<file path="src/rtl/fft_pkg.sv">
// Shared definitions for the FFT input loader.
//   DATA_W / MAX_N        : default sample width and number of parallel lanes
//   LOG2_MAX_N / LOG2_W   : lane-index width and width of a log2(N) value
//   FFT_SEL_*             : encodings of the transform-size select input
//   state_t               : loader FSM states
//   sel_to_log2n()        : maps a size select to log2 of the transform size
package fft_pkg;

  localparam int DATA_W     = 16;
  localparam int MAX_N      = 32;
  localparam int LOG2_MAX_N = $clog2(MAX_N);
  localparam int LOG2_W     = $clog2(LOG2_MAX_N + 1);

  localparam logic [1:0] FFT_SEL_8    = 2'd0;
  localparam logic [1:0] FFT_SEL_16   = 2'd1;
  localparam logic [1:0] FFT_SEL_32   = 2'd2;
  localparam logic [1:0] FFT_SEL_RSVD = 2'd3;

  typedef enum logic [1:0] {
    IDLE = 2'd0,
    LOAD = 2'd1,
    FIRE = 2'd2,
    WAIT = 2'd3
  } state_t;

  // The reserved encoding falls back to the smallest size; the FSM never
  // latches it because nothing is accepted while it is selected.
  function automatic logic [LOG2_W-1:0] sel_to_log2n(input logic [1:0] sel);
    case (sel)
      FFT_SEL_16: sel_to_log2n = LOG2_W'(4);
      FFT_SEL_32: sel_to_log2n = LOG2_W'(5);
      default:    sel_to_log2n = LOG2_W'(3);
    endcase
  endfunction

endpackage

</file>
<file path="src/rtl/fft_bitrev_addr.sv">
// Combinational bit-reversed lane address.
//   cnt      : sample number within the frame
//   log2n    : log2 of the transform size (number of bits to reverse)
//   lane_idx : cnt with its low log2n bits reversed; always below N
module fft_bitrev_addr
  import fft_pkg::*;
#(
  parameter int CNT_W = LOG2_MAX_N,
  parameter int L2_W  = LOG2_W
) (
  input  logic [CNT_W-1:0] cnt,
  input  logic [L2_W-1:0]  log2n,
  output logic [CNT_W-1:0] lane_idx
);

  logic [CNT_W-1:0] rev_full;

  // Reverse across the full counter width, then shift right so only the
  // reversed low log2n bits remain.
  always_comb begin
    rev_full = '0;
    for (int i = 0; i < CNT_W; i++) begin
      rev_full[i] = cnt[CNT_W-1-i];
    end
    lane_idx = rev_full >> (L2_W'(CNT_W) - log2n);
  end

endmodule

</file>
<file path="src/rtl/fft_input_loader.sv">
// Serial-to-parallel loader feeding an 8/16/32-point FFT engine.
// Samples arrive one per accepted cycle and are written to lanes in
// bit-reversed order; once N samples are in, a one-cycle start strobe goes
// to the engine of the latched size, and the lanes are held until the
// engine reports done.
//   clk_i, rst_i                : clock, synchronous active-high reset
//   fft_select_i                : size select (0=8, 1=16, 2=32, 3=reserved)
//   sample_valid_i/sample_ready_o : serial sample handshake
//   sample_R_i, sample_I_i      : serial sample real / imaginary parts
//   X_R_o, X_I_o                : parallel lanes, lane k at [k*DATA_W +: DATA_W]
//   start_fft8/16/32_o          : one-cycle engine start strobes
//   fft_done_i                  : started engine finished with the lanes
//   busy_o                      : loader is not idle
module fft_input_loader #(
  parameter int DATA_W = fft_pkg::DATA_W,
  parameter int MAX_N  = fft_pkg::MAX_N
) (
  input  logic                    clk_i,
  input  logic                    rst_i,
  input  logic [1:0]              fft_select_i,
  input  logic                    sample_valid_i,
  output logic                    sample_ready_o,
  input  logic [DATA_W-1:0]       sample_R_i,
  input  logic [DATA_W-1:0]       sample_I_i,
  output logic [MAX_N*DATA_W-1:0] X_R_o,
  output logic [MAX_N*DATA_W-1:0] X_I_o,
  output logic                    start_fft8_o,
  output logic                    start_fft16_o,
  output logic                    start_fft32_o,
  input  logic                    fft_done_i,
  output logic                    busy_o
);

  import fft_pkg::*;

  localparam int CNT_W = $clog2(MAX_N);
  localparam int L2_W  = LOG2_W;

  state_t             state_q, state_d;
  logic [CNT_W-1:0]   cnt_q;
  logic [L2_W-1:0]    log2n_q;
  logic [DATA_W-1:0]  lane_r_q [MAX_N];
  logic [DATA_W-1:0]  lane_i_q [MAX_N];

  logic               accept;
  logic               last;
  logic [CNT_W-1:0]   cnt_eff;
  logic [CNT_W-1:0]   n_minus1;
  logic [L2_W-1:0]    log2n_eff;
  logic [CNT_W-1:0]   lane_idx;

  fft_bitrev_addr #(
    .CNT_W (CNT_W),
    .L2_W  (L2_W)
  ) u_bitrev (
    .cnt      (cnt_eff),
    .log2n    (log2n_eff),
    .lane_idx (lane_idx)
  );

  // In IDLE the frame has not started yet: the size comes straight from the
  // select input and the sample number is 0, so the first acceptance can be
  // handled in the same cycle it happens.
  always_comb begin
    state_d        = state_q;
    sample_ready_o = 1'b0;
    start_fft8_o   = 1'b0;
    start_fft16_o  = 1'b0;
    start_fft32_o  = 1'b0;
    busy_o         = (state_q != IDLE);
    log2n_eff      = (state_q == IDLE) ? sel_to_log2n(fft_select_i) : log2n_q;
    cnt_eff        = (state_q == IDLE) ? '0 : cnt_q;
    n_minus1       = CNT_W'((1 << log2n_eff) - 1);
    last           = (cnt_eff == n_minus1);

    case (state_q)
      IDLE:    sample_ready_o = (fft_select_i != FFT_SEL_RSVD);
      LOAD:    sample_ready_o = 1'b1;
      default: sample_ready_o = 1'b0;
    endcase

    accept = sample_valid_i && sample_ready_o;

    case (state_q)
      IDLE: begin
        if (accept) state_d = last ? FIRE : LOAD;
      end
      LOAD: begin
        if (accept && last) state_d = FIRE;
      end
      FIRE: begin
        state_d = WAIT;
        // A reset arriving during FIRE suppresses the strobe in that cycle.
        if (!rst_i) begin
          start_fft8_o  = (log2n_q == sel_to_log2n(FFT_SEL_8));
          start_fft16_o = (log2n_q == sel_to_log2n(FFT_SEL_16));
          start_fft32_o = (log2n_q == sel_to_log2n(FFT_SEL_32));
        end
      end
      WAIT: begin
        if (fft_done_i) state_d = IDLE;
      end
      default: state_d = IDLE;
    endcase
  end

  always_ff @(posedge clk_i) begin
    if (rst_i) begin
      state_q <= IDLE;
      cnt_q   <= '0;
      log2n_q <= sel_to_log2n(FFT_SEL_8);
    end else begin
      state_q <= state_d;
      if (accept) begin
        cnt_q <= last ? '0 : cnt_eff + 1'b1;
        if (state_q == IDLE) log2n_q <= log2n_eff;
      end
    end
  end

  // The first acceptance of a frame clears every lane so that lanes at or
  // above the new N read zero; the later write to lane 0 wins over the clear.
  always_ff @(posedge clk_i) begin
    if (rst_i) begin
      for (int k = 0; k < MAX_N; k++) begin
        lane_r_q[k] <= '0;
        lane_i_q[k] <= '0;
      end
    end else if (accept) begin
      if (state_q == IDLE) begin
        for (int k = 0; k < MAX_N; k++) begin
          lane_r_q[k] <= '0;
          lane_i_q[k] <= '0;
        end
      end
      lane_r_q[lane_idx] <= sample_R_i;
      lane_i_q[lane_idx] <= sample_I_i;
    end
  end

  for (genvar k = 0; k < MAX_N; k++) begin : g_lanes
    assign X_R_o[k*DATA_W +: DATA_W] = lane_r_q[k];
    assign X_I_o[k*DATA_W +: DATA_W] = lane_i_q[k];
  end

endmodule

</file>
<file path="config.mk">
export PLATFORM = asap7
export DESIGN_NAME = fft_input_loader
export DESIGN_NICKNAME = d
export VERILOG_FILES = /design/src/rtl/fft_pkg.sv /design/src/rtl/fft_bitrev_addr.sv /design/src/rtl/fft_input_loader.sv
export SDC_FILE = /design/constraint.sdc
export NUM_CORES = 1
export LEC_CHECK = 0
export ABC_AREA = 1
export BUFFER_PORTS_ARGS = -buffer_cell BUFx3_ASAP7_75t_R
export CAP_MARGIN = 30
export CORE_AREA = 0.8 0.8 35.3 35.5
export CORNER = TC
export DETAILED_ROUTE_END_ITERATION = 7
export DIE_AREA = 0 0 36.1 36.3
export PLACE_DENSITY = 0.93
export SYNTH_ARGS = -nofsm -noshare
export SYNTH_HDL_FRONTEND = slang
export SYNTH_SLANG_ARGS = --single-unit
export TNS_END_PERCENT = 30
</file>
<file path="constraint.sdc">
# times in ps, capacitances in fF
create_clock -name clk_i -period 965 [get_ports clk_i]
set_input_delay 48.25 -clock clk_i [delete_from_list [all_inputs] [get_ports clk_i]]
set_output_delay 48.25 -clock clk_i [all_outputs]
set_load 10 [all_outputs]
</file>
== Word-level counts from Yosys, hierarchy flattened ==
Memories as Yosys holds them, arrays and structs flattened.
Index checks and enable logic that the tools add are counted.
W data, S select, Z words.
Word-level totals
  flip-flop bits (word level): 10
  bits in writable memories: 1024
  input port bits: 38
  memories kept: 2
Memories
  lane_i_q: depth 32, width 16, rd ports 32, clocked after memory_dff 0, write ports 33, RTL line fft_input_loader.sv:43  | logic [DATA_W-1:0] lane_i_q [MAX_N];
  lane_r_q: depth 32, width 16, rd ports 32, clocked after memory_dff 0, write ports 33, RTL line fft_input_loader.sv:42  | logic [DATA_W-1:0] lane_r_q [MAX_N];
Operators by class
  add/subtract/negate cells: 3
  equality and inequality tests: 13
  shift operators: 2
  multiplexer cells: 89
  bitwise logic cells: 64
  reduce and logical (&&, ||, !) cells: 6
Operators by type and width (count)
  $mux W16: 64
  $or A1 B1 Y1: 64
  $mux W1: 15
  $mux W5: 2
  $mux W2: 4
  $ne A2 B2 Y1 const B: 4
  $pmux W2 S4: 1
  $eq A2 B2 Y1 const B: 3
  $eq A3 B3 Y1 const B: 2
  $pmux W3 S2: 1
  $add A5 B1 Y5 const B: 1
  $eq A5 B5 Y1: 1
  $shl A1 B3 Y5 const A: 1
  $shr A5 B3 Y5: 1
  $sub A5 B2 Y5 const B: 1
  $eq A2 B1 Y1 const B: 2
  $eq A3 B2 Y1 const B: 1
  $mux W3: 1
  $reduce_and A3 Y1: 1
  $sub A3 B3 Y3 const A: 1
  $logic_and A1 B1 Y1: 2
  $logic_not A2 Y1: 1
  $pmux W1 S2: 1
  $reduce_and A2 Y1: 1
  $reduce_bool A2 Y1: 1

== Depth between registers and ports, before layout ==
Gate-level depths: netlist (run 1).
  word-level depth: 9
  depth in mapped cells: 14
  gate-level depth less buffers: 11

== By module ==
From an unflattened synthesis (run 1), not the netlist that was laid out.
Second synthesis, totals
  cell total of the unflattened synthesis: 4155
  area total of the unflattened synthesis: 564.217 µm²
By module, submodules not included
  fft_input_loader: times used 1, cells each 4128, area an instance 561.403 µm², sequential area each 301.514 µm²
  fft_bitrev_addr: times used 1, cells each 27, area an instance 2.814 µm², sequential area each 0.000 µm²

== Worst setup path before layout (run 1) ==
OpenSTA, ideal clock, no wires.
  path kind: register -> register
  start: register state_q[0]
  end: memory lane_i_q[17][0]
  library setup time: 21.3 ps
  arrival: 400.5 ps
  path slack: 543.2 ps
  stages on the path, launching flop included: 13
  cell sequence: DFFHQNx1 > BUFx4f > NAND2x2 > OAI21x1 > AO21x2 > AOI21x1 > NOR2x1 > NOR2x1 > BUFx3 > BUFx6f > BUFx4f > NAND3x1 > OAI21x1
RTL lines
  start, declared: RTL line fft_input_loader.sv:39  | state_t state_q, state_d;
  start signal, assigned: RTL line fft_input_loader.sv:113  | state_q <= state_d;
  end, declared: RTL line fft_input_loader.sv:43

==> metrics.md, run 1 <==
| Metric | Value |
|---|---|
| NumNets Final | `5526` |
| Post-synthesis sequential area ratio | `45.1%` |
| Fin crit share | `69.9%` |
| Syn Inst Count | `4679` |
| Fin. max-slew vios | `28` |
| HPWL Detailed | `13800 microns` |
| Final Cell Area | `767 sq um` |
| Vias in the first global route | `42600` |
| Die Wd | `36.1 microns` |
| FP Rows | `128` |
| Final-layout fill cell count | `4620` |
| WL M2 | `5440 microns` |
| WP data arrival | `766 ps` |
| Sw Ratio | `27.3%` |
| Count leader, synth | `INVx1` |
| CTS max path bufs | `3` |
| Crit Path Class | `flip-flop to flip-flop` |
| Initial core utilization | `56.1%` |
| Worst setup margin | `290 ps` |
| Least-Margin Pin Slew | `339 ps` |
| Area of the multi-input gates | `281 sq um` |
| CTS tree | `done` |
| Cell variety after synth | `31` |
| Syn Nets | `4717` |
| Cell-internal power | `1.73 mW` |
| Core Box Area | `1190 sq um` |
| IO buf count | `1066` |
| Clock root buffer | `BUFx8` |
| Area grow syn2layout | `14.8%` |
| Synthesis Warnings | `1` |
| Clock Power Share | `36.7%` |
| Placed cell areas | `743 sq um` |
| Gpl congestion | `0.607` |
| First-pass GRT wire length | `27200 microns` |
| Switching power total | `0.651 mW` |
| Combinational power share | `9.6%` |
| Final ANT Viol Nets | `0` |
| DRT Pass-1 Iters | `7` |
| Sink Count | `1034` |
| Detailed-route wire length per cell | `3.31 microns` |
| Synth top area share | `45.1%` |
| Setup-failing EPs final | `0` |
| Total gr overflow | `0` |
| HP Class | `primary input to flip-flop` |
| Worst setup SP type | `flip-flop` |
| Htree depth | `2` |
| Post-Layout Cell Count | `5851` |
| Skew final | `11.9 ps` |
| Final Hold Violating Endpoints | `0` |
| Crit-path max FO | `64` |
| Slew HR | `-6.09%` |
| CTS buffer count | `51` |
| Hold_sp | `sample_I_i[7]` |
| Total Wirelength | `19400 microns` |
| Peak supply drop | `0.00178 V` |
| Max Fclk | `1480 MHz` |
| Vias | `47200` |
| RSZ-0062 raised after global routing | `false` |
| Worst setup EP type | `flip-flop` |
| Failing checks | `slew limit` |
| PD cells | `3110 nW/um^2` |
| R2r setup slk | `290 ps` |
| Synth area leader | `DFFHQNx1` |
| Largest net degree at the start of global routing | `96` |
| Inserted Diodes | `0` |
| Iter 0 DRT Violations | `1021` |
| Main synth FF type | `DFFHQNx1` |
| Crit path from | `state_q[0]` |
| Max-Cap Viols | `0` |
| Hold Worst Slack | `7.77 ps` |
| Share of layout cells above drive strength 1 | `23.8%` |
| Height of the die | `36.3 microns` |
| Yosys reg bits | `1034` |
| Total track usage | `17.1%` |
| M4 wire len | `3480 microns` |
| Top cells by count, synth | `INVx1, DFFHQNx1, OAI21x1, NAND3x1, BUFx2` |
| Sequential share of power | `53.8%` |
| WL M3 | `9490 microns` |
| Post-synth ARST share | `0%` |
| Setup slack at placement | `361 ps` |
| Min Tclk post-route | `675 ps` |
| DRC | `0` |
| Ports | `1067` |
| Cells after DPL | `5728` |
| Worst-Skew Late Latency | `107 ps` |
| DIE AREA | `1310 sq um` |
| Outcome | `finished, violations left` |
| Fin Setup TNS | `0 ps` |
| Syn avg cell area | `0.143 sq um` |
| Clock transition at path regs | `19 ps` |
| Critical Path RT | `1056 ps` |
| Static Leak | `792 nW` |
| Synth area leaders | `DFFHQNx1, NAND3x1, OAI21x1` |
| Vias per cell | `8.06` |
| Worst reg2reg path startpoint | `state_q[0]` |
| Netlist Area Pre-Place | `668 sq um` |
| Reg area | `302 sq um` |
==> timing repair <==
action | CTS | global route
hold buffers | 24 | 4
resized for setup | 0 | 0
setup buffers | 0 | 0
endpoints found under the hold margin | 71 | 6
==> power by group through the flow <==
stage / Clock (mW) / Combinational, mW / Sequential, mW
5_1_grt: 0.899 / 0.232 / 1.28
4_1_cts: 0.864 / 0.225 / 1.28
6_report: 0.873 / 0.228 / 1.28
2_1_floorplan: 0 / 0.193 / 1.33
3_5_place_dp: 0 / 0.222 / 1.33
3_3_place_gp: 0 / 0.220 / 1.33
==> cells in the final DEF, fill, tap and decap left out, types with 2 or more instances in the layout <==
| master | count |
|---|---|
| INVx2 | 2 |
| OA21x2 | 3 |
| INVx3 | 7 |
| OAI21x1 | 971 |
| OR3x1 | 3 |
| NAND2x2 | 6 |
| DFFHQNx1 | 1034 |
| NAND2x1 | 148 |
| NAND3x1 | 810 |
| BUFx16f | 49 |
| AO21x1 | 7 |
| BUFx8 | 5 |
| NOR2x2 | 4 |
| AOI211x1 | 2 |
| BUFx4f | 11 |
| BUFx3 | 1142 |
| OAI22x1 | 101 |
| NOR3x1 | 6 |
| XOR2x2 | 5 |
| AND3x1 | 6 |
| BUFx6f | 13 |
| BUFx10 | 7 |
| INVx1 | 1085 |
| INVx5 | 5 |
| AND2x2 | 9 |
| XNOR2x2 | 2 |
| BUFx2 | 39 |
| NOR2x1 | 23 |
| AOI21x1 | 14 |
==> flip-flops by register name (all words and copies together) (netlist names) <==
signal	cells
cnt_q	5
lane_i_q	512
lane_r_q	512
log2n_q	3
state_q	2
==> layer usage <==
layer / global-route usage [%] / up-vias
M4: 6.45 / 929
M3: 35.7 / 4845
M1: - / 16200
M2: 36.5 / 25200
M7: 0 / -
M5: 4.59 / 12
M6: 0 / 4
==> critical path: stages (launching register included) <==
cell      delay (ps)
DFFHQNx1          96
NAND2x2           56
OAI21x1           28
AO21x2            40
AOI21x1           68
NOR3x1            43
BUFx6f            46
BUFx3             96
NAND3x1           56
OAI21x1           19
==> layout make-up <==
cell class / instances / share of cell area [%]
Clock buffer: 79 / 2.52
Clock inverter: 16 / 0.300
Inverter: 1088 / 6.22
Multi-Input combinational cell: 2125 / 36.7
Sequential cell: 1034 / 39.3
Tap cell: 321 / 1.22
Timing Repair Buffer: 1188 / 13.7
==> kinds of logic (layout without fill, tap and decap cells) <==
kind of cell           count (synthesis)  count (layout)  share of synthesized area (%)
XOR/XNOR                               7               7                          0.168
flip-flops                          1034            1034                           45.1
buffers and inverters               1520            2371                           12.7
AO/OA/AOI/OAI                       1100            1100                           19.6
AND/OR/NAND/NOR                     1018            1018                           22.3
==> worst paths after layout <==
path | to | cells past startpoint
hold reg to reg | lane_r_q[2][15] | 1
hold / removal | lane_i_q[16][7] | 3
setup / recovery | lane_r_q[2][11] | 9
setup reg to reg | lane_r_q[2][11] | 9
==> metrics by stage <==
stage / utilization [%] / power [mW]
floorplan: - / 1.52
global placement: 62.4 / 1.55
detailed placement: 62.4 / 1.55
CTS: 64.4 / 2.37
global route: 64.4 / 2.41
finish: 64.4 / 2.38
No activity file was read; power rests on OpenSTA's default activity.
==> run 2: changes to the inputs <==
- ABC_AREA: 1 -> 0
- CORE_AREA: 0.8 0.8 35.3 35.5 -> not set
- CORE_MARGIN: not set -> 0.75
- CORE_UTILIZATION: not set -> 56
- DIE_AREA: 0 0 36.1 36.3 -> not set
- clock period: 965 -> 670 ps (I/O delays scaled with it)
==> metrics.md, run 2 <==
| Metric | Value |
|---|---|
| Outcome | `completed` |
| Gpl congestion | `0.609` |
| Sink Count | `1034` |
| Clock transition at path regs | `21 ps` |
| Fin crit share | `85.3%` |
| Inserted Diodes | `0` |
| Cells after DPL | `6789` |
| Synth area leaders | `DFFHQNx1, NOR2x1, AO21x1` |
| Area grow syn2layout | `13.8%` |
| Post-synthesis sequential area ratio | `43.5%` |
| CTS max path bufs | `3` |
| # Post-CTS Setup Buffers | `0` |
| Netlist Area Pre-Place | `693 sq um` |
| Max-Cap Viols | `0` |
| Skew final | `15.2 ps` |
| Post-Layout Cell Count | `6932` |
| Critical Path RT | `757 ps` |
| Core Box Area | `1230 sq um` |
| Peak supply drop | `0.00246 V` |
| Vias | `58800` |
| Worst R2R End | `lane_r_q[26][3]` |
| Slew HR | `13.1%` |
| Worst reg2reg path startpoint | `state_q[0]` |
| Largest regs | `lane_i_q: 512 flops, lane_r_q: 512 flops, cnt_q: 5 flops` |
| Total Wirelength | `22000 microns` |
| Height of the die | `36.7 microns` |
| Post-CTS resize count | `0` |
| Syn avg cell area | `0.117 sq um` |
| CTS tree | `done` |
| R2R cell count | `8` |
| Syn Nets | `5959` |
| Synthesis Warnings | `1` |
| Worst-Skew Late Latency | `110 ps` |
| R2r setup slk | `98 ps` |
| Die Wd | `36.7 microns` |
| PD cells | `4400 nW/um^2` |
| Largest net degree at the start of global routing | `114` |
| Min Tclk post-route | `572 ps` |
| Synth area leader | `DFFHQNx1` |
| Clock root buffer | `BUFx8` |
| Commonest non-fill, non-tap cell in the layout | `BUFx3` |
| Top cells by count, synth | `INVx1, DFFHQNx1, NOR2x1, AO21x1, AND4x1` |
| Crit Path Class | `flip-flop to flip-flop` |
| Area of the multi-input gates | `298 sq um` |
| Yosys reg bits | `1034` |
| Hold_sp | `sample_R_i[8]` |
| Iter 0 DRT Violations | `2080` |
| Total track usage | `18.6%` |
| Vias per cell | `8.48` |
| Total power | `3.47 mW` |
| Fin. max-slew vios | `0` |
| HP Class | `primary input to flip-flop` |
| Ports | `1067` |
| Share of layout cells above drive strength 1 | `21.3%` |
| Crit-path max FO | `43` |
| Least-Margin Pin Slew | `278 ps` |
| Syn Inst Count | `5921` |
| Synth top area share | `43.5%` |
| Vias in the first global route | `51000` |
| # hold bufs at CTS | `40` |
| DIE AREA | `1350 sq um` |
| Max Fclk | `1750 MHz` |
| Setup-failing EPs final | `0` |
| Post-synth ARST share | `0%` |
| WP data arrival | `659 ps` |
| Total gr overflow | `0` |
| Commonest cells after routing, fill and taps aside | `BUFx3, INVx1, DFFHQNx1, NOR2x1, AO21x1` |
| CTS buffer count | `53` |
| Main synth FF type | `DFFHQNx1` |
| Count leader, synth | `INVx1` |
| Cell variety after synth | `37` |
| RSZ-0062 raised after global routing | `false` |
| Final Hold Violating Endpoints | `0` |
| Final-layout fill cell count | `5191` |
| Fin Setup TNS | `0 ps` |
| Htree depth | `2` |
| Initial core utilization | `56.2%` |
| Static Leak | `861 nW` |
| Final ANT Viol Nets | `0` |
| Worst setup EP type | `flip-flop` |
| Reg area | `302 sq um` |
| DRC | `0` |
| FP Rows | `130` |
| HPWL Detailed | `13800 microns` |
| Worst setup SP type | `flip-flop` |
| First-pass GRT wire length | `31100 microns` |
| DRT Pass-1 Iters | `5` |
| Worst Hold Depth | `3` |
| IO buf count | `1066` |
| Hold endpoint | `lane_r_q[1][8]` |
| NumNets Final | `6603` |
| Detailed-route wire length per cell | `3.17 microns` |
run 2: cell types whose count changed in the layout (fill, tap and decap cells not counted), sizes merged, moves of 46 or more:
cell / before / now
AND3: 6 / 266
NAND2: 154 / 15
OAI21: 971 / 3
NOR2: 27 / 1031
AND4: 0 / 778
NAND3: 810 / 25
INV: 1101 / 1055
AO21: 8 / 1041
OAI22: 101 / 1
run 2: cells by family (layout without fill, tap and decap cells):
kind of cell / count (synthesis) / in the layout / synth area share, %
xor+xnor: 6 / 6 / 0.139
buf+inv: 1677 / 2362 / 13.5
compound gates: 1064 / 1064 / 13.6
simple gates: 2140 / 2140 / 29.2
flops: 1034 / 1034 / 43.5
run 2: layer usage:
metal | GRT usage, % | wire length (microns) | share of wire (%)
M5 | 5.71 | 1210 | 5.5
M4 | 8.39 | 4580 | 21
M2 | 41.4 | 6100 | 28
M6 | 0.0924 | 35 | 0.16
M7 | 0 | 1 | 0.0045
M3 | 35.8 | 10100 | 46
run 2: through the flow:
stage,cell area (sq um),setup slack (ps),hold slack [ps],util [%]
after floorplan,693,309,49.4,-
after global placement,760,141,53.5,61.6
final,789,98.3,3.43,63.9
after CTS,788,117,0.0133,63.8
after detailed placement,760,129,54.4,61.6
after global routing,789,93.2,1.06,63.9
run 2: power by group:
| part | leakage, nW | internal (mW) | switching [mW] |
|---|---|---|---|
| Clock | 37.5 | 0.734 | 0.663 |
| Combinational | 597 | 0.0410 | 0.193 |
| Sequential | 226 | 1.83 | 0.00720 |
| Total | 861 | 2.61 | 0.863 |
run 2: area by class of cell:
| cell class | count | area share, % |
|---|---|---|
| Timing Repair Buffer | 1222 | 13.8 |
| Multi-Input combinational cell | 3210 | 37.8 |
| Tap cell | 326 | 1.21 |
| Inverter | 1044 | 5.79 |
| Clock inverter | 14 | 0.264 |
| Sequential cell | 1034 | 38.2 |
| Clock buffer | 82 | 2.89 |
run 2: how the worst max path moves through the flow:
| stage | from | slack, ps | end | cells past startpoint |
|---|---|---|---|---|
| 2_1_floorplan | state_q[1] | 309 | lane_i_q[11][0] | 10 |
| 3_3_place_gp | state_q[1] | 141 | lane_r_q[31][0] | 8 |
| 3_5_place_dp | state_q[1] | 129 | lane_r_q[30][9] | 8 |
| 4_1_cts | state_q[1] | 117 | lane_r_q[26][9] | 8 |
| 5_1_grt | state_q[0] | 93 | lane_r_q[26][3] | 8 |
| 6_report | state_q[0] | 98 | lane_r_q[26][3] | 8 |
run 2: worst max-delay path: stages (launching register included):
cell,delay (ps)
DFFHQNx1,82
AND2x4,40
INVx2,41
OA211x2,43
AO32x1,53
AND5x2,99
BUFx3,81
AND4x1,43
AO21x1,19
